$ cat config.mk
export PLATFORM = asap7
export DESIGN_NAME = flag_sequencer
export DESIGN_NICKNAME = d
export VERILOG_FILES = /design/src/rtl/flag_sequencer.sv
export SDC_FILE = /design/constraint.sdc
export NUM_CORES = 1
export LEC_CHECK = 0
export ABC_AREA = 1
export ABC_CLOCK_PERIOD_IN_PS = 1528
export BUFFER_PORTS_ARGS = -buffer_cell BUFx2_ASAP7_75t_R
export CORE_UTILIZATION = 35
export CORNER = WC
export CTS_CLUSTER_DIAMETER = 8
export DETAILED_ROUTE_END_ITERATION = 8
export GPL_TIMING_DRIVEN = 1
export REMOVE_ABC_BUFFERS = 1
export SLEW_MARGIN = 20
export SYNTH_ARGS = -nofsm -noshare
export SYNTH_HDL_FRONTEND = slang
export SYNTH_SLANG_ARGS = --single-unit
$ cat constraint.sdc
# times in ps, capacitances in fF
create_clock -name clk -period 1528 [get_ports clk]
set_clock_uncertainty 5 [all_clocks]
set_input_delay 305.6 -clock clk [delete_from_list [all_inputs] [get_ports clk]]
set_output_delay 305.6 -clock clk [all_outputs]
set_load 2 [all_outputs]
$ cat src/rtl/flag_sequencer.sv
`default_nettype none
// ==========================================================================
// flag_sequencer : frame-rate flag scheduler with optional top-down wipe
// Optional feature macro: FLAG_SEQ_WIPE_EN              Revision: 1.0
// ==========================================================================
module flag_sequencer #(
  parameter int NUM_FLAGS   = 16,
  parameter int SEL_W       = 5,
  parameter int HOLD_FRAMES = 300,
  parameter int WIPE_STEP   = 16
) (
  input  logic             clk,
  input  logic             reset,
  input  logic             vsync,
  input  logic             btn_next,
  input  logic             btn_prev,
  input  logic             pause,
  output logic [SEL_W-1:0] flag_sel,
  output logic [SEL_W-1:0] prev_sel,
  output logic [9:0]       wipe_y,
  output logic             busy
);

`ifdef FLAG_SEQ_WIPE_EN
  localparam bit WIPE_EN = 1'b1;
`else
  localparam bit WIPE_EN = 1'b0;
`endif

  localparam logic [9:0]       ROWS      = 10'd480;
  localparam logic [10:0]      STEP      = 11'(WIPE_STEP);
  localparam logic [15:0]      HOLD_LAST = 16'(HOLD_FRAMES - 1);
  localparam logic [SEL_W-1:0] LAST_FLAG = SEL_W'(NUM_FLAGS - 1);

  typedef enum logic [0:0] {
    S_HOLD = 1'b0,
    S_WIPE = 1'b1
  } state_t;

  state_t           state_q, state_d;
  logic             vsync_q;
  logic [1:0]       next_sync_q, next_sync_d, prev_sync_q, prev_sync_d;
  logic [1:0]       next_s_q, next_s_d, prev_s_q, prev_s_d;
  logic             next_lvl_q, next_lvl_d, prev_lvl_q, prev_lvl_d;
  logic [15:0]      hold_cnt_q, hold_cnt_d;
  logic [SEL_W-1:0] flag_sel_q, flag_sel_d, prev_sel_q, prev_sel_d;
  logic [9:0]       wipe_y_q, wipe_y_d;
  logic [10:0]      wipe_sum;
  logic             tick, next_ev, prev_ev, adv_up, adv_dn;

  // Button conditioning: 2-flop sync on clk, then frame-rate sampling/debounce.
  always_comb begin
    tick        = vsync & ~vsync_q;
    next_sync_d = {next_sync_q[0], btn_next};
    prev_sync_d = {prev_sync_q[0], btn_prev};
    next_s_d    = next_s_q;
    prev_s_d    = prev_s_q;
    next_lvl_d  = next_lvl_q;
    prev_lvl_d  = prev_lvl_q;
    if (tick) begin
      next_s_d = {next_s_q[0], next_sync_q[1]};
      prev_s_d = {prev_s_q[0], prev_sync_q[1]};
      if (next_s_d[1] == next_s_d[0]) next_lvl_d = next_s_d[0];
      if (prev_s_d[1] == prev_s_d[0]) prev_lvl_d = prev_s_d[0];
    end
    next_ev = tick & next_lvl_d & ~next_lvl_q;
    prev_ev = tick & prev_lvl_d & ~prev_lvl_q;
  end

  always_comb begin
    state_d    = state_q;
    hold_cnt_d = hold_cnt_q;
    flag_sel_d = flag_sel_q;
    prev_sel_d = prev_sel_q;
    wipe_y_d   = wipe_y_q;
    adv_up     = 1'b0;
    adv_dn     = 1'b0;
    wipe_sum   = {1'b0, wipe_y_q} + STEP;

    if (tick) begin
      case (state_q)
        S_HOLD: begin
          if (next_ev && !prev_ev) begin
            adv_up = 1'b1;
          end else if (prev_ev && !next_ev) begin
            adv_dn = 1'b1;
          end else if (!pause) begin
            if (hold_cnt_q == HOLD_LAST) adv_up = 1'b1;
            else                         hold_cnt_d = hold_cnt_q + 16'd1;
          end
        end
        S_WIPE: begin
          // Button events arriving mid-wipe are dropped on purpose.
          if (wipe_sum >= {1'b0, ROWS}) begin
            wipe_y_d   = ROWS;
            prev_sel_d = flag_sel_q;
            state_d    = S_HOLD;
          end else begin
            wipe_y_d = wipe_sum[9:0];
          end
        end
        default: state_d = S_HOLD;
      endcase
    end

    if (adv_up || adv_dn) begin
      if (adv_up) flag_sel_d = (flag_sel_q == LAST_FLAG) ? '0 : flag_sel_q + SEL_W'(1);
      else        flag_sel_d = (flag_sel_q == '0) ? LAST_FLAG : flag_sel_q - SEL_W'(1);
      hold_cnt_d = '0;
      if (WIPE_EN) begin
        prev_sel_d = flag_sel_q;
        wipe_y_d   = '0;
        state_d    = S_WIPE;
      end else begin
        prev_sel_d = flag_sel_d;
      end
    end
  end

  always_ff @(posedge clk or posedge reset) begin
    if (reset) begin
      state_q     <= S_HOLD;
      vsync_q     <= 1'b0;
      next_sync_q <= '0;
      prev_sync_q <= '0;
      next_s_q    <= '0;
      prev_s_q    <= '0;
      next_lvl_q  <= 1'b0;
      prev_lvl_q  <= 1'b0;
      hold_cnt_q  <= '0;
      flag_sel_q  <= '0;
      prev_sel_q  <= '0;
      wipe_y_q    <= ROWS;
    end else begin
      state_q     <= state_d;
      vsync_q     <= vsync;
      next_sync_q <= next_sync_d;
      prev_sync_q <= prev_sync_d;
      next_s_q    <= next_s_d;
      prev_s_q    <= prev_s_d;
      next_lvl_q  <= next_lvl_d;
      prev_lvl_q  <= prev_lvl_d;
      hold_cnt_q  <= hold_cnt_d;
      flag_sel_q  <= flag_sel_d;
      prev_sel_q  <= prev_sel_d;
      wipe_y_q    <= wipe_y_d;
    end
  end

  assign flag_sel = flag_sel_q;
  assign prev_sel = prev_sel_q;
  assign wipe_y   = WIPE_EN ? wipe_y_q : ROWS;
  assign busy     = WIPE_EN & (state_q == S_WIPE);

endmodule
`default_nettype wire

$ cat asap7_excerpts/config.mk
# Some lines of asap7/config.mk
# The design's config.mk overrides what is set with ?=.
export DONT_USE_CELLS          = *x1p*_ASAP7* *xp*_ASAP7*
export DONT_USE_CELLS          += SDF* ICG*
export IO_PLACER_H             ?= M4
export IO_PLACER_V             ?= M5
export MIN_ROUTING_LAYER       ?= M2
export MIN_CLK_ROUTING_LAYER   ?= M4
export MAX_ROUTING_LAYER       ?= M7
$ cat asap7_excerpts/tech.lef
# Some lines of asap7/lef/asap7_tech_1x_201209.lef
LAYER M2
  TYPE ROUTING ;
  DIRECTION HORIZONTAL ;
  WIDTH 0.018 ;
  PITCH 0.045 0.036 ;
END M2
LAYER M3
  TYPE ROUTING ;
  DIRECTION VERTICAL ;
  PITCH 0.036 ;
  WIDTH 0.018 ;
END M3
LAYER M4
  TYPE ROUTING ;
  DIRECTION HORIZONTAL ;
  PITCH 0.048 ;
  WIDTH 0.024 ;
END M4
LAYER M5
  TYPE ROUTING ;
  DIRECTION VERTICAL ;
  PITCH 0.048 ;
  WIDTH 0.024 ;
END M5
LAYER M6
  TYPE ROUTING ;
  DIRECTION HORIZONTAL ;
  PITCH 0.064 ;
  WIDTH 0.032 ;
END M6
LAYER M7
  TYPE ROUTING ;
  DIRECTION VERTICAL ;
  PITCH 0.064 ;
  WIDTH 0.032 ;
  TYPE ROUTING ;
  DIRECTION VERTICAL ;
END M7
# Some lines of asap7/lef/asap7sc7p5t_28_R_1x_220121a.lef
SITE asap7sc7p5t
  CLASS CORE ;
  SIZE 0.054 BY 0.270 ;
END asap7sc7p5t
$ cat asap7_excerpts/setRC.tcl
# Some lines of asap7/setRC.tcl
# kohm/um and fF/um, for estimates until the routed wires are extracted.
set_layer_rc -layer M2 -resistance 4.62311E-02 -capacitance 1.84542E-01
set_layer_rc -layer M3 -resistance 3.63251E-02 -capacitance 1.53955E-01
set_layer_rc -layer M4 -resistance 2.03083E-02 -capacitance 1.89434E-01
set_layer_rc -layer M5 -resistance 1.93005E-02 -capacitance 1.71593E-01
set_layer_rc -layer M6 -resistance 1.18619E-02 -capacitance 1.76146E-01
set_layer_rc -layer M7 -resistance 1.25311E-02 -capacitance 1.47030E-01
set_wire_rc -signal -resistance 3.23151E-02 -capacitance 1.73323E-01
set_wire_rc -clock -resistance 5.13971E-02 -capacitance 1.44549E-01
$ cat asap7_excerpts/cells.lib
/* Parts of the Liberty data used for synthesis and timing (excerpt, values as in the source). It
   holds, for a selection of cell families, the type with the most total area after synthesis (run
   1). Some cells of the worst setup path after synthesis (run 1) are included. Delay tables are
   given for some arcs of that path, cut to the rows and columns near its slews and loads. Where
   several tables fit an arc's edges, the slowest sets its delay; tables that set no delay on this
   path are left out. Further tables are examples, with their first few index points only. Units and
   nominal conditions, the same in each file, are given once. Everything else is left out. */
/* asap7/lib/NLDM/asap7sc7p5t_INVBUF_RVT_SS_nldm_220122.lib.gz */
library (asap7sc7p5t_INVBUF_RVT_SS_nldm_211120) {
  delay_model : table_lookup;
  capacitive_load_unit (1,ff);
  leakage_power_unit : "1pW";
  time_unit : "1ps";
  voltage_unit : "1V";
  input_threshold_pct_fall : 50;
  input_threshold_pct_rise : 50;
  nom_temperature : 100;
  nom_voltage : 0.63;
  output_threshold_pct_fall : 50;
  output_threshold_pct_rise : 50;
  slew_lower_threshold_pct_fall : 10;
  slew_lower_threshold_pct_rise : 10;
  slew_upper_threshold_pct_fall : 90;
  slew_upper_threshold_pct_rise : 90;
  operating_conditions (PVT_0P63V_100C) {
    process : 1;
    temperature : 100;
    voltage : 0.63;
  }
  lu_table_template (delay_template_7x7_x1) {
    variable_1 : input_net_transition;
    variable_2 : total_output_net_capacitance;
  }
  cell (INVx1_ASAP7_75t_R) {
    area : 0.04374;
    leakage_power () {
      value : 707.158;
    }
    pin (Y) {
      direction : output;
      function : "!A";
    }
    pin (A) {
      direction : input;
      capacitance : 0.578766;
      rise_capacitance : 0.578766;
      fall_capacitance : 0.578112;
    }
  }
  cell (INVx2_ASAP7_75t_R) {
    area : 0.05832;
    pin (Y) {
      direction : output;
      function : "!A";
      timing () {
        related_pin : "A";
        timing_sense : negative_unate;
        timing_type : combinational;
        cell_fall (delay_template_7x7_x1) {
          index_1 ("20, 40, 80, 160");
          index_2 ("1.44, 2.88");
          values ( \
            "12.669, 16.7959", \
            "17.0873, 22.8326", \
            "23.0666, 31.2309", \
            "31.041, 42.288" \
          );
        }
      }
    }
    pin (A) {
      direction : input;
      capacitance : 1.10936;
      rise_capacitance : 1.10936;
      fall_capacitance : 1.10765;
    }
  }
}
/* asap7/lib/NLDM/asap7sc7p5t_OA_RVT_SS_nldm_211120.lib.gz */
library (asap7sc7p5t_OA_RVT_SS_nldm_211120) {
  lu_table_template (delay_template_7x7_x1) {
    variable_1 : input_net_transition;
    variable_2 : total_output_net_capacitance;
  }
  cell (OAI21x1_ASAP7_75t_R) {
    area : 0.11664;
    pin (Y) {
      direction : output;
      function : "(!A1 * !A2) + (!B)";
      timing () {
        related_pin : "B";
        timing_sense : negative_unate;
        timing_type : combinational;
        when : "(!A1 * A2)";
        cell_rise (delay_template_7x7_x1) {
          index_1 ("10, 20, 40, 80");
          index_2 ("0.72, 1.44");
          values ( \
            "10.0021, 12.4443", \
            "13.127, 16.0985", \
            "17.3281, 21.4782", \
            "22.5273, 28.4069" \
          );
        }
      }
    }
    pin (A1) {
      direction : input;
      capacitance : 1.02824;
      rise_capacitance : 1.02824;
      fall_capacitance : 1.01848;
    }
    pin (A2) {
      direction : input;
      capacitance : 0.874367;
      rise_capacitance : 0.874367;
      fall_capacitance : 0.872499;
    }
    pin (B) {
      direction : input;
      capacitance : 1.16756;
      rise_capacitance : 1.16664;
      fall_capacitance : 1.16756;
    }
  }
}
/* asap7/lib/NLDM/asap7sc7p5t_SEQ_RVT_SS_nldm_220123.lib */
library (asap7sc7p5t_SEQ_RVT_SS_nldm_220123) {
  power_lut_template (passive_power_template_7x1) {
    variable_1 : input_transition_time;
  }
  cell (DFFASRHQNx1_ASAP7_75t_R) {
    area : 0.37908;
    leakage_power () {
      value : 4004.39;
    }
    pin (QN) {
      direction : output;
      function : "IQN";
    }
    pin (CLK) {
      direction : input;
      capacitance : 0.433982;
      rise_capacitance : 0.433982;
      fall_capacitance : 0.433396;
      internal_power () {
        when : "(!D * !RESETN * !SETN * !QN)";
        rise_power (passive_power_template_7x1) {
          index_1 ("5, 10, 20");
          values ( \
            "0.212268, 0.210696, 0.208206" \
          );
        }
      }
    }
    pin (D) {
      direction : input;
      capacitance : 0.527811;
      rise_capacitance : 0.527811;
      fall_capacitance : 0.521693;
    }
    pin (RESETN) {
      direction : input;
      capacitance : 0.704025;
      rise_capacitance : 0.704025;
      fall_capacitance : 0.701066;
    }
    pin (SETN) {
      direction : input;
      capacitance : 1.02641;
      rise_capacitance : 1.02641;
      fall_capacitance : 1.0259;
    }
    ff (IQN,IQNN) {
      clear : "!SETN";
      clocked_on : "CLK";
      next_state : "!D";
      preset : "!RESETN";
    }
  }
}
/* asap7/lib/NLDM/asap7sc7p5t_SIMPLE_RVT_SS_nldm_211120.lib.gz */
library (asap7sc7p5t_SIMPLE_RVT_SS_nldm_211120) {
  lu_table_template (delay_template_7x7_x1) {
    variable_1 : input_net_transition;
    variable_2 : total_output_net_capacitance;
  }
  cell (NAND2x1_ASAP7_75t_R) {
    area : 0.08748;
    leakage_power () {
      value : 1019.9;
    }
    pin (Y) {
      direction : output;
      function : "(!A) + (!B)";
      timing () {
        related_pin : "A";
        timing_sense : negative_unate;
        timing_type : combinational;
        cell_fall (delay_template_7x7_x1) {
          index_1 ("20, 40");
          index_2 ("1.44, 2.88");
          values ( \
            "18.1063, 24.5065", \
            "22.4295, 29.7093" \
          );
        }
      }
    }
    pin (A) {
      direction : input;
      capacitance : 0.924899;
      rise_capacitance : 0.924899;
      fall_capacitance : 0.89242;
    }
    pin (B) {
      direction : input;
      capacitance : 0.924444;
      rise_capacitance : 0.924352;
      fall_capacitance : 0.924444;
    }
  }
  cell (NAND2x2_ASAP7_75t_R) {
    area : 0.1458;
    pin (Y) {
      direction : output;
      function : "(!A) + (!B)";
      timing () {
        related_pin : "B";
        timing_sense : negative_unate;
        timing_type : combinational;
        cell_rise (delay_template_7x7_x1) {
          index_1 ("5, 10, 20, 40, 80");
          index_2 ("1.44, 2.88, 5.76, 11.52");
          values ( \
            "12.5531, 17.464, 26.9056, 45.491", \
            "14.2328, 19.1879, 28.5666, 47.2106", \
            "17.7064, 22.496, 32.0957, 50.7864", \
            "23.2688, 29.5775, 39.4848, 58.0699", \
            "31.0298, 39.5017, 52.8463, 73.075" \
          );
        }
      }
    }
    pin (A) {
      direction : input;
      capacitance : 1.79122;
      rise_capacitance : 1.79122;
      fall_capacitance : 1.73033;
    }
    pin (B) {
      direction : input;
      capacitance : 1.91095;
      rise_capacitance : 1.91095;
      fall_capacitance : 1.90864;
    }
  }
  cell (NOR2x1_ASAP7_75t_R) {
    area : 0.08748;
    leakage_power () {
      value : 1352.53;
    }
    pin (Y) {
      direction : output;
      function : "(!A * !B)";
    }
    pin (A) {
      direction : input;
      capacitance : 0.940205;
      rise_capacitance : 0.913092;
      fall_capacitance : 0.940205;
    }
    pin (B) {
      direction : input;
      capacitance : 0.955654;
      rise_capacitance : 0.955654;
      fall_capacitance : 0.953931;
    }
  }
  cell (NOR2x2_ASAP7_75t_R) {
    area : 0.1458;
    pin (Y) {
      direction : output;
      function : "(!A * !B)";
      timing () {
        related_pin : "A";
        timing_sense : negative_unate;
        timing_type : combinational;
        cell_rise (delay_template_7x7_x1) {
          index_1 ("20, 40");
          index_2 ("2.88, 5.76, 11.52");
          values ( \
            "22.9273, 32.2233, 50.6176", \
            "27.5243, 37.4009, 55.7783" \
          );
        }
      }
      timing () {
        related_pin : "B";
        timing_sense : negative_unate;
        timing_type : combinational;
        cell_fall (delay_template_7x7_x1) {
          index_1 ("40, 80");
          index_2 ("2.88, 5.76, 11.52");
          values ( \
            "25.9905, 34.0992, 48.1849", \
            "35.3628, 46.5631, 63.4651" \
          );
        }
      }
    }
    pin (A) {
      direction : input;
      capacitance : 1.81013;
      rise_capacitance : 1.75854;
      fall_capacitance : 1.81013;
    }
    pin (B) {
      direction : input;
      capacitance : 1.92722;
      rise_capacitance : 1.92722;
      fall_capacitance : 1.9247;
    }
  }
}
# Cells and area after synthesis (run 1), for the excerpt's cell types
synth_cells_by_type:
  columns: ["lib_cell", "n", "total_area_um2"]
  rows:
  - ["DFFASRHQNx1", 41, 15.542]
  - ["NOR2x1", 46, 4.024]
  - ["NAND2x1", 37, 3.237]
  - ["INVx1", 53, 2.318]
  - ["OAI21x1", 18, 2.100]
  - ["NAND2x2", 4, 0.583]
  - ["NOR2x2", 3, 0.437]
  - ["INVx2", 2, 0.117]
  - ["other types (19)", 91, 9.608]
  - ["total", 295, 37.966]

# Worst setup path after synthesis (run 1), arc by arc
# OpenSTA, ideal clock, no wires.
synth_path_start:
  path_kind: "input-to-reg"
  input_arrival_ps: 305.6
synth_path_arcs:
  columns: ["lib_cell", "pins", "edge_in_out", "input_transition_ps", "load_fF", "cell_delay_ps"]
  rows:
  - ["NAND2x2", "B -> Y", "fall -> rise", 0.0, 7.48, 30.8]
  - ["NOR2x2", "B -> Y", "rise -> fall", 71.2, 2.98, 33.7]
  - ["NAND2x2", "B -> Y", "fall -> rise", 33.4, 3.06, 27.9]
  - ["NAND2x1", "A -> Y", "rise -> fall", 35.5, 2.67, 27.5]
  - ["NAND2x1", "B -> Y", "fall -> rise", 34.0, 1.51, 27.7]
  - ["NOR2x1", "B -> Y", "rise -> fall", 46.7, 3.55, 39.4]
  - ["NAND2x2", "B -> Y", "fall -> rise", 47.0, 6.66, 44.8]
  - ["INVx2", "A -> Y", "rise -> fall", 63.1, 2.82, 27.4]
  - ["NOR2x2", "A -> Y", "fall -> rise", 28.8, 7.81, 41.0]
  - ["NAND2x1", "B -> Y", "rise -> fall", 71.9, 1.17, 25.6]
  - ["OAI21x1", "B -> Y", "fall -> rise", 29.4, 0.53, 14.2]
synth_capture:
  arrival_time_ps: 645.5
  t_required_ps: 1483.7
  path_slack_ps: 838.1

==> results.json, run 1 <==
{
  "outcome": "complete, no violations",
  "cp_data_required_time_ps": 1572,
  "endpoint_kind": "flip-flop",
  "coreArea_um2": 106,
  "grt_pass1_vias": 2243,
  "hpwl_um": 471,
  "cts_setup_buffers": 0,
  "synthCells": 295,
  "hold_class": "reg -> reg",
  "yosys.area.top_type_share": 0.409,
  "numCtsBuffers": 5,
  "firstDrtPassIters": 2,
  "critPathLaunchType": "input port",
  "crit-reg2reg-launch": "vsync_q",
  "fin_tns_setup_ps": 0,
  "initial_core_util": 0.357,
  "min_path_cells": 1,
  "fin_nets": 363,
  "io_buffers": 15,
  "drt_wl_total_um": 583,
  "maxSlewViolCount": 0,
  "grt_overflow": 0,
  "path_clk_slew_ps": 53,
  "slew-limit-headroom": 0.457,
  "cts-root-buf": "BUFx2",
  "cts_tree": "done",
  "hold_buffers": 0,
  "die_w_um": 12.4,
  "power_density_nw_per_um2": 1870,
  "drv_cap": 0,
  "drive_gt1_frac": 0.168,
  "grt_pass1_wl_mm": 1.01,
  "ys_types": 27,
  "rows": 38,
  "critPathArrivalTime_ps": 773,
  "numClockSinks": 41,
  "synth_top_area_cell": "DFFASRHQNx1",
  "ant_nets": 0,
  "fp.dieH_um": 12.4,
  "p_leak_uw": 0.398,
  "ys_seq_area_frac": 0.409,
  "syn_area_per_cell_um2": 0.129,
  "vias_per_cell": 5.39,
  "clk_path_buf_depth": 2,
  "r2r_end": "prev_sel[4]",
  "timing_hold_violations_final": 0,
  "rsz0062_at_grt": "false",
  "wl_per_cell_um": 1.34,
  "yosys_warnings": 1,
  "drt_drc_violations_left": 0,
  "num_vias": 2338,
  "finalSetupViolations": 0,
  "finalCritPeriodShare": 0.477,
  "r2r_cells": 10,
  "worstPathMaxFanout": 10,
  "holdCritStartpoint": "prev_sync_q[0]",
  "vdd_drop_max_v": 0.000746,
  "crit_path_start": "vsync",
  "cts.repair.resized": 0,
  "drt_iter0_markers": 21,
  "grt_usage": 0.0508,
  "gp_congestion": 0.512,
  "worstMarginPinSlew_ps": 174,
  "fmax_ghz": 1.37,
  "htreeDepth": 2,
  "critPathKind": "in -> reg",
  "grt_max_degree": 25,
  "dieArea_um2": 154,
  "final_util": 0.410,
  "holdPathEnd": "prev_sync_q[1]",
  "diodes": 0,
  "syn2layout_area_growth_pct": 15.0,
  "clk_latency_ps": 82,
  "ioPinCount": 27,
  "ys_ff_latch": 41,
  "layout_min_cycle_time_ps": 729,
  "r2r_slack_ps": 924,
  "synth_area_um2": 38.0,
  "netlist_top_cells_area": "DFFASRHQNx1 (41%), NOR2x1 (11%), NAND2x1 (8.5%), INVx1 (6.1%), AOI21x1 (5.8%)"
}
## flip-flops by register name (all words and copies together) (netlist names), 2 cells and up
signal / cells
wipe_y_q: 5
hold_cnt_q: 16
prev_sel: 5
flag_sel: 5
next_sync_q: 2
prev_sync_q: 2
## cells in the final DEF, fill, tap and decap left out, types with 7 or more instances in the layout
| cell type | instances |
|---|---|
| NOR2x1 | 46 |
| XOR2x2 | 7 |
| INVx1 | 52 |
| AO21x1 | 8 |
| TIELOx1 | 7 |
| TIEHIx1 | 45 |
| AND2x2 | 11 |
| BUFx2 | 22 |
| OAI21x1 | 18 |
| AOI21x1 | 19 |
| AND3x1 | 9 |
| DFFASRHQNx1 | 41 |
| NAND2x1 | 37 |
## kinds of logic after synthesis
group | Yosys count | synth area share
buffers and inverters | 67 | 0.0876
AOI/OAI and AO/OA | 54 | 0.161
xor gates and xnor gates | 7 | 0.0296
other | 2 | 0.00230
DFF | 41 | 0.409
and+or+nand+nor | 124 | 0.310
## power breakdown
group / internal (µW) / total (µW) / switching, µW
combinational: 13.6 / 31.1 / 17.3
clock: 8.20 / 16.0 / 7.76
sequential: 28.2 / 34.3 / 6.06
## per-layer routing
| layer | track usage | up-vias | routed length (µm) |
|---|---|---|---|
| M4 | 0.0208 | 18 | 34 |
| M2 | 0.117 | 1287 | 244 |
| M7 | 0 | - | 0 |
| M1 | - | 973 | - |
| M5 | 0.0152 | 0 | 19 |
| M6 | 0 | 0 | 0 |
| M3 | 0.0969 | 60 | 284 |
## worst max path at each step
stage	end	cells past startpoint
floorplan	prev_sel[0]	9
global placement	prev_sel[0]	11
detailed placement	prev_sel[4]	11
CTS	prev_sel[4]	11
global route	prev_sel[4]	11
finish	prev_sel[4]	11
## area by class of cell
cell class | count | area, µm²
fillers | 568 | 62.7
flip-flops and latches | 41 | 15.5
inverters | 55 | 2.45
well taps | 76 | 2.22
tie cells | 52 | 2.27
multi-input cells | 185 | 19.0
clock buffers | 8 | 0.919
repair buffers | 17 | 1.24
## critical path: stages
cell	delay, ps
BUFx2	33
NAND2x2	42
NOR2x2	36
NAND2x2	29
OAI21x1	21
OAI21x1	41
AOI21x1	54
BUFx2	80
NAND2x2	68
NOR2x1	36
AOI21x1	23
## cells in the mapped netlist
library cell,instances
AOI21x1,19
OA21x2,4
INVx2,2
OR3x1,3
AOI211x1,1
INVx1,53
NAND3x1,2
NOR2x2,3
OA211x2,2
NOR2x1,46
OR4x1,1
AO21x1,8
AND2x2,11
AND3x2,1
AND3x1,9
TIELOx1,1
NAND2x2,4
DFFASRHQNx1,41
BUFx3,1
AOI22x1,2
OAI21x1,18
XOR2x2,7
AND4x1,3
NAND2x1,37
NOR3x1,4
BUFx2,11
TIEHIx1,1
## metrics by stage
step | instance area, µm² | std cells | hold WS, ps | power [µW] | setup slack, ps
after floorplan | 39.3 | 333 | 62.2 | 60.6 | 786
after global routing | 43.7 | 434 | 63.5 | 85.3 | 778
final | 43.7 | 434 | 61.2 | 81.4 | 799
after detailed placement | 42.7 | 426 | 63.2 | 66.5 | 707
after global placement | 42.7 | 426 | 63.3 | 66.2 | 717
after CTS | 43.7 | 434 | 61.6 | 82.3 | 797
(Power assumes the default switching activity.)
==> run 2: changes to the inputs <==
Settings changed: ABC_CLOCK_PERIOD_IN_PS 1528 to 595.
Clock period 1528 ps to 595 ps, I/O delays scaled along.
==> run 2 against run 1 <==
Effect of this change:
- critical path depth is the same
- core utilization increased by 0.055 points
- flip-flop and latch count is the same
- total power increased by 150%
- global-route usage fell by 0.18 points
- cell area up 0.13%
- worst hold slack got worse by 38 ps
- die area did not move
- count of clock-buffer cells in the layout is 1 lower
==> results.json, run 2 (synthesized netlist as in run 1, its figures left out) <==
{
  "holdPathEnd": "prev_sync_q[0]",
  "power_uw": 201,
  "grt_overflow": 0,
  "finalSetupViolations": 0,
  "top_register": "hold_cnt_q",
  "grt_pass1_vias": 2223,
  "rows": 38,
  "dp_cells": 430,
  "mostFrequentLayoutCells": "INVx1 (52), NOR2x1 (46), TIEHIx1 (45)",
  "numCtsBuffers": 5,
  "holdCritStartpoint": "btn_prev",
  "syn2layout_area_growth_pct": 15.1,
  "r2r_end": "hold_cnt_q[11]",
  "cts_tree": "done",
  "drt_drc_violations_left": 0,
  "critPathKind": "reg -> reg",
  "critPathArrivalTime_ps": 577,
  "hpwl_um": 461,
  "slew-limit-headroom": 0.422,
  "route.m4.wl_um": 26,
  "die_w_um": 12.4,
  "htreeDepth": 2,
  "min_path_cells": 1,
  "cts-root-buf": "BUFx2",
  "fin_nets": 367,
  "m2_length_um": 246,
  "drv_cap": 0,
  "gp_congestion": 0.536,
  "grt_usage": 0.0490,
  "hold_class": "in -> reg",
  "cp_data_required_time_ps": 641,
  "fmax_ghz": 1.88,
  "final_util": 0.411,
  "layout_min_cycle_time_ps": 531,
  "vias_per_cell": 5.36,
  "wl_m3_um": 278,
  "io_buffers": 15,
  "num_vias": 2347,
  "hold_buffers": 0,
  "drive_gt1_frac": 0.177,
  "cts.repair.resized": 0,
  "clk_latency_ps": 80,
  "timing_hold_violations_final": 0,
  "fp.dieH_um": 12.4,
  "firstDrtPassIters": 3,
  "critPathLaunchType": "flip-flop",
  "wl_per_cell_um": 1.31,
  "worstPathMaxFanout": 8,
  "drt_wl_total_um": 573,
  "clk_path_buf_depth": 2,
  "power_density_nw_per_um2": 4590,
  "fin_tns_setup_ps": 0,
  "r2r_cells": 11,
  "initial_core_util": 0.357,
  "grt_max_degree": 27,
  "coreArea_um2": 106,
  "maxSlewViolCount": 0,
  "postPlaceCellArea_um2": 43.0,
  "instances_no_fill": 438,
  "path_clk_slew_ps": 58,
  "dieArea_um2": 154,
  "final_common_cell": "INVx1",
  "rsz0062_at_grt": "false",
  "crit-reg2reg-launch": "vsync_q",
  "endpoint_kind": "flip-flop",
  "worstMarginPinSlew_ps": 185,
  "drt_iter0_markers": 77,
  "numClockSinks": 41,
  "finalCritPeriodShare": 0.893,
  "diodes": 0,
  "routed.top_layer": "M5",
  "grt_pass1_wl_um": 975,
  "outcome": "complete, no violations",
  "largest_reg_flops": 16,
  "ant_nets": 0,
  "cts_setup_buffers": 0,
  "stdcell_area_um2": 43.7,
  "p_leak_uw": 0.399,
  "r2r_slack_ps": 64,
  "ioPinCount": 27,
  "vdd_drop_max_v": 0.00209
}
-- run 2: area by class of cell --
class,count,area [µm²]
fillers,571,62.7
inverters,55,2.45
well taps,76,2.22
repair buffers,21,1.53
tie cells,52,2.27
clock buffers,7,0.612
flip-flops and latches,41,15.5
multi-input cells,185,19.0
clock inverters,1,0.0729
-- run 2: metal layers --
layer	track usage	vias up
M5	0.0171	0
M3	0.0947	54
M4	0.0153	20
M1	-	981
M7	0	-
M2	0.113	1292
M6	0	0
-- run 2: metrics by stage --
stage / worst slack, ps / hold WS (ps)
final: 63.8 / 23.6
after global routing: 36.0 / 16.3
after CTS: 58.0 / 20.4
after detailed placement: 35.9 / 64.0
after global placement: 45.0 / 62.8
after floorplan: 33.0 / 62.2
-- run 2: report_power, final --
group	total (µW)	internal [µW]	switching (µW)
logic	78.9	35.0	43.6
clock network	33.6	13.0	20.6
registers	88.1	72.4	15.6
-- run 2: critical path: stages, from the launching register on --
cell	delay, ps
DFFASRHQNx1	122
NAND2x2	49
NOR2x2	31
NAND2x2	29
NAND2x1	28
NAND2x1	30
NOR2x1	38
NAND2x2	49
INVx2	30
NOR2x2	44
NAND2x1	28
OAI21x1	15
-- run 2: worst max-delay path by stage --
stage                  from              to  slack, ps  depth (start not counted)
global route        vsync_q  hold_cnt_q[12]         36                         11
global placement      vsync  hold_cnt_q[12]         45                         12
detailed placement    vsync  hold_cnt_q[12]         36                         12
floorplan           vsync_q     prev_sel[0]         33                          9
finish              vsync_q  hold_cnt_q[11]         64                         11
CTS                 vsync_q  hold_cnt_q[12]         58                         11
==> run 3: changes to the inputs <==
Settings changed: ABC_CLOCK_PERIOD_IN_PS 595 to 660.
Clock period 595 ps to 660 ps, I/O delays scaled along.
==> run 3 against run 2 <==
Effect of this change:
- critical endpoint is now hold_cnt_q[12]
- sequential power fell by 10%
- sequential share of layout area grew 0.23 points
- maximum frequency shrank 4.8%
- clock power is 10% lower
- critical path depth stayed put
- count of clock-buffer cells in the layout did not move
- combinational power decreased by 9.9%
- via count rose by 2.1%
- total power fell by 10%
- largest power group unchanged
- core utilization down 0.26 points
- cell area is 0.63% lower
- setup slack better by 38 ps
==> results.json, run 3 (synthesized netlist as in run 1, its figures left out) <==
{
  "outcome": "complete, no violations",
  "drive_gt1_frac": 0.168,
  "numClockSinks": 41,
  "path_clk_slew_ps": 59,
  "grt_pass1_vias": 2259,
  "vdd_drop_max_v": 0.00177,
  "syn2layout_area_growth_pct": 14.4,
  "clk_latency_ps": 81,
  "cts_tree": "done",
  "dieArea_um2": 154,
  "gp_congestion": 0.530,
  "mostFrequentLayoutCells": "INVx1 (52), NOR2x1 (46), TIEHIx1 (45)",
  "hpwl_um": 464,
  "coreArea_um2": 106,
  "worstPathMaxFanout": 9,
  "final_common_cell": "INVx1",
  "critPathArrivalTime_ps": 601,
  "grt_pass1_wl_um": 992,
  "timing_hold_violations_final": 0,
  "fin_tns_setup_ps": 0,
  "cts-root-buf": "BUFx2",
  "fp.dieH_um": 12.4,
  "vias_per_cell": 5.52,
  "ioPinCount": 27,
  "cts.repair.resized": 0,
  "grt_max_degree": 27,
  "postPlaceCellArea_um2": 42.7,
  "endpoint_kind": "flip-flop",
  "diodes": 0,
  "hold_class": "in -> reg",
  "die_w_um": 12.4,
  "fmax_ghz": 1.79,
  "critPathLaunchType": "flip-flop",
  "maxSlewViolCount": 0,
  "numCtsBuffers": 5,
  "critPathKind": "reg -> reg",
  "io_buffers": 15,
  "grt_usage": 0.0497,
  "wl_per_cell_um": 1.32,
  "clk_path_buf_depth": 2,
  "top_register": "hold_cnt_q",
  "hold_buffers": 0,
  "initial_core_util": 0.357,
  "m2_length_um": 245,
  "slew-limit-headroom": 0.421,
  "largest_reg_flops": 16,
  "route.m4.wl_um": 28,
  "stdcell_area_um2": 43.4,
  "layout_min_cycle_time_ps": 558,
  "finalCritPeriodShare": 0.845,
  "drt_drc_violations_left": 0,
  "firstDrtPassIters": 3,
  "drt_wl_total_um": 571,
  "rsz0062_at_grt": "false",
  "ant_nets": 0,
  "htreeDepth": 2,
  "fin_nets": 363,
  "power_density_nw_per_um2": 4160,
  "r2r_slack_ps": 102,
  "rows": 38,
  "drt_iter0_markers": 43,
  "wl_m3_um": 276,
  "finalSetupViolations": 0,
  "worstMarginPinSlew_ps": 185,
  "grt_overflow": 0,
  "drv_cap": 0,
  "p_leak_uw": 0.394,
  "cts_setup_buffers": 0,
  "cp_data_required_time_ps": 703,
  "num_vias": 2397
}
-- run 3: changes by cell type in the layout (fill, tap and decap cells not counted) --
cell,before,now
BUFx2,27,22
BUFx3,0,1
-- run 3: layout make-up --
class,instances,area [µm²]
inverter,55,2.45
tap,76,2.22
sequential,41,15.5
multi-input combinational,185,19.0
fill,587,62.9
timing repair buffer,17,1.25
clock buffer,7,0.612
tie,52,2.27
clock inverter,1,0.0729
-- run 3: worst paths after layout --
check	start	to	depth (start not counted)
setup / recovery	vsync_q	hold_cnt_q[12]	11
hold / removal	btn_prev	prev_sync_q[0]	1
setup reg to reg	vsync_q	hold_cnt_q[12]	11
hold reg to reg	prev_sync_q[0]	prev_sync_q[1]	1
max in group asynchronous	reset	hold_cnt_q[10]	3
min in group asynchronous	reset	prev_sel[3]	2
-- run 3: through the flow --
step	setup WS [ps]	std cells	hold slack, ps	power (µW)	utilization
2_1_floorplan	91.8	333	62.2	140	-
3_3_place_gp	72.3	426	63.1	153	0.402
3_5_place_dp	65.8	426	64.0	153	0.402
4_1_cts	98.9	434	33.8	183	0.408
5_1_grt	75.4	434	25.1	190	0.408
6_report	102	434	37.1	181	0.408
-- run 3: metal layers --
| metal | up-vias | share of wire | GRT usage |
|---|---|---|---|
| M1 | 973 | - | - |
| M2 | 1332 | 0.43 | 0.116 |
| M3 | 70 | 0.48 | 0.0951 |
| M4 | 22 | 0.049 | 0.0161 |
| M5 | 0 | 0.037 | 0.0171 |
| M6 | 0 | 0 | 0 |
| M7 | - | 0 | 0 |
-- run 3: worst max-delay path: stages, from the launching register on --
cell	delay (ps)
DFFASRHQNx1	123
NAND2x2	58
NOR2x2	36
NAND2x2	30
NAND2x1	29
NAND2x1	30
NOR2x1	44
NAND2x2	50
INVx2	30
NOR2x2	44
NAND2x1	28
OAI21x1	15
-- run 3: where the power goes --
part	total, µW	internal [µW]	switching [µW]
logic	71.1	31.4	39.5
clock network	30.2	11.7	18.4
registers	79.3	65.2	13.9
total	181	108	71.8
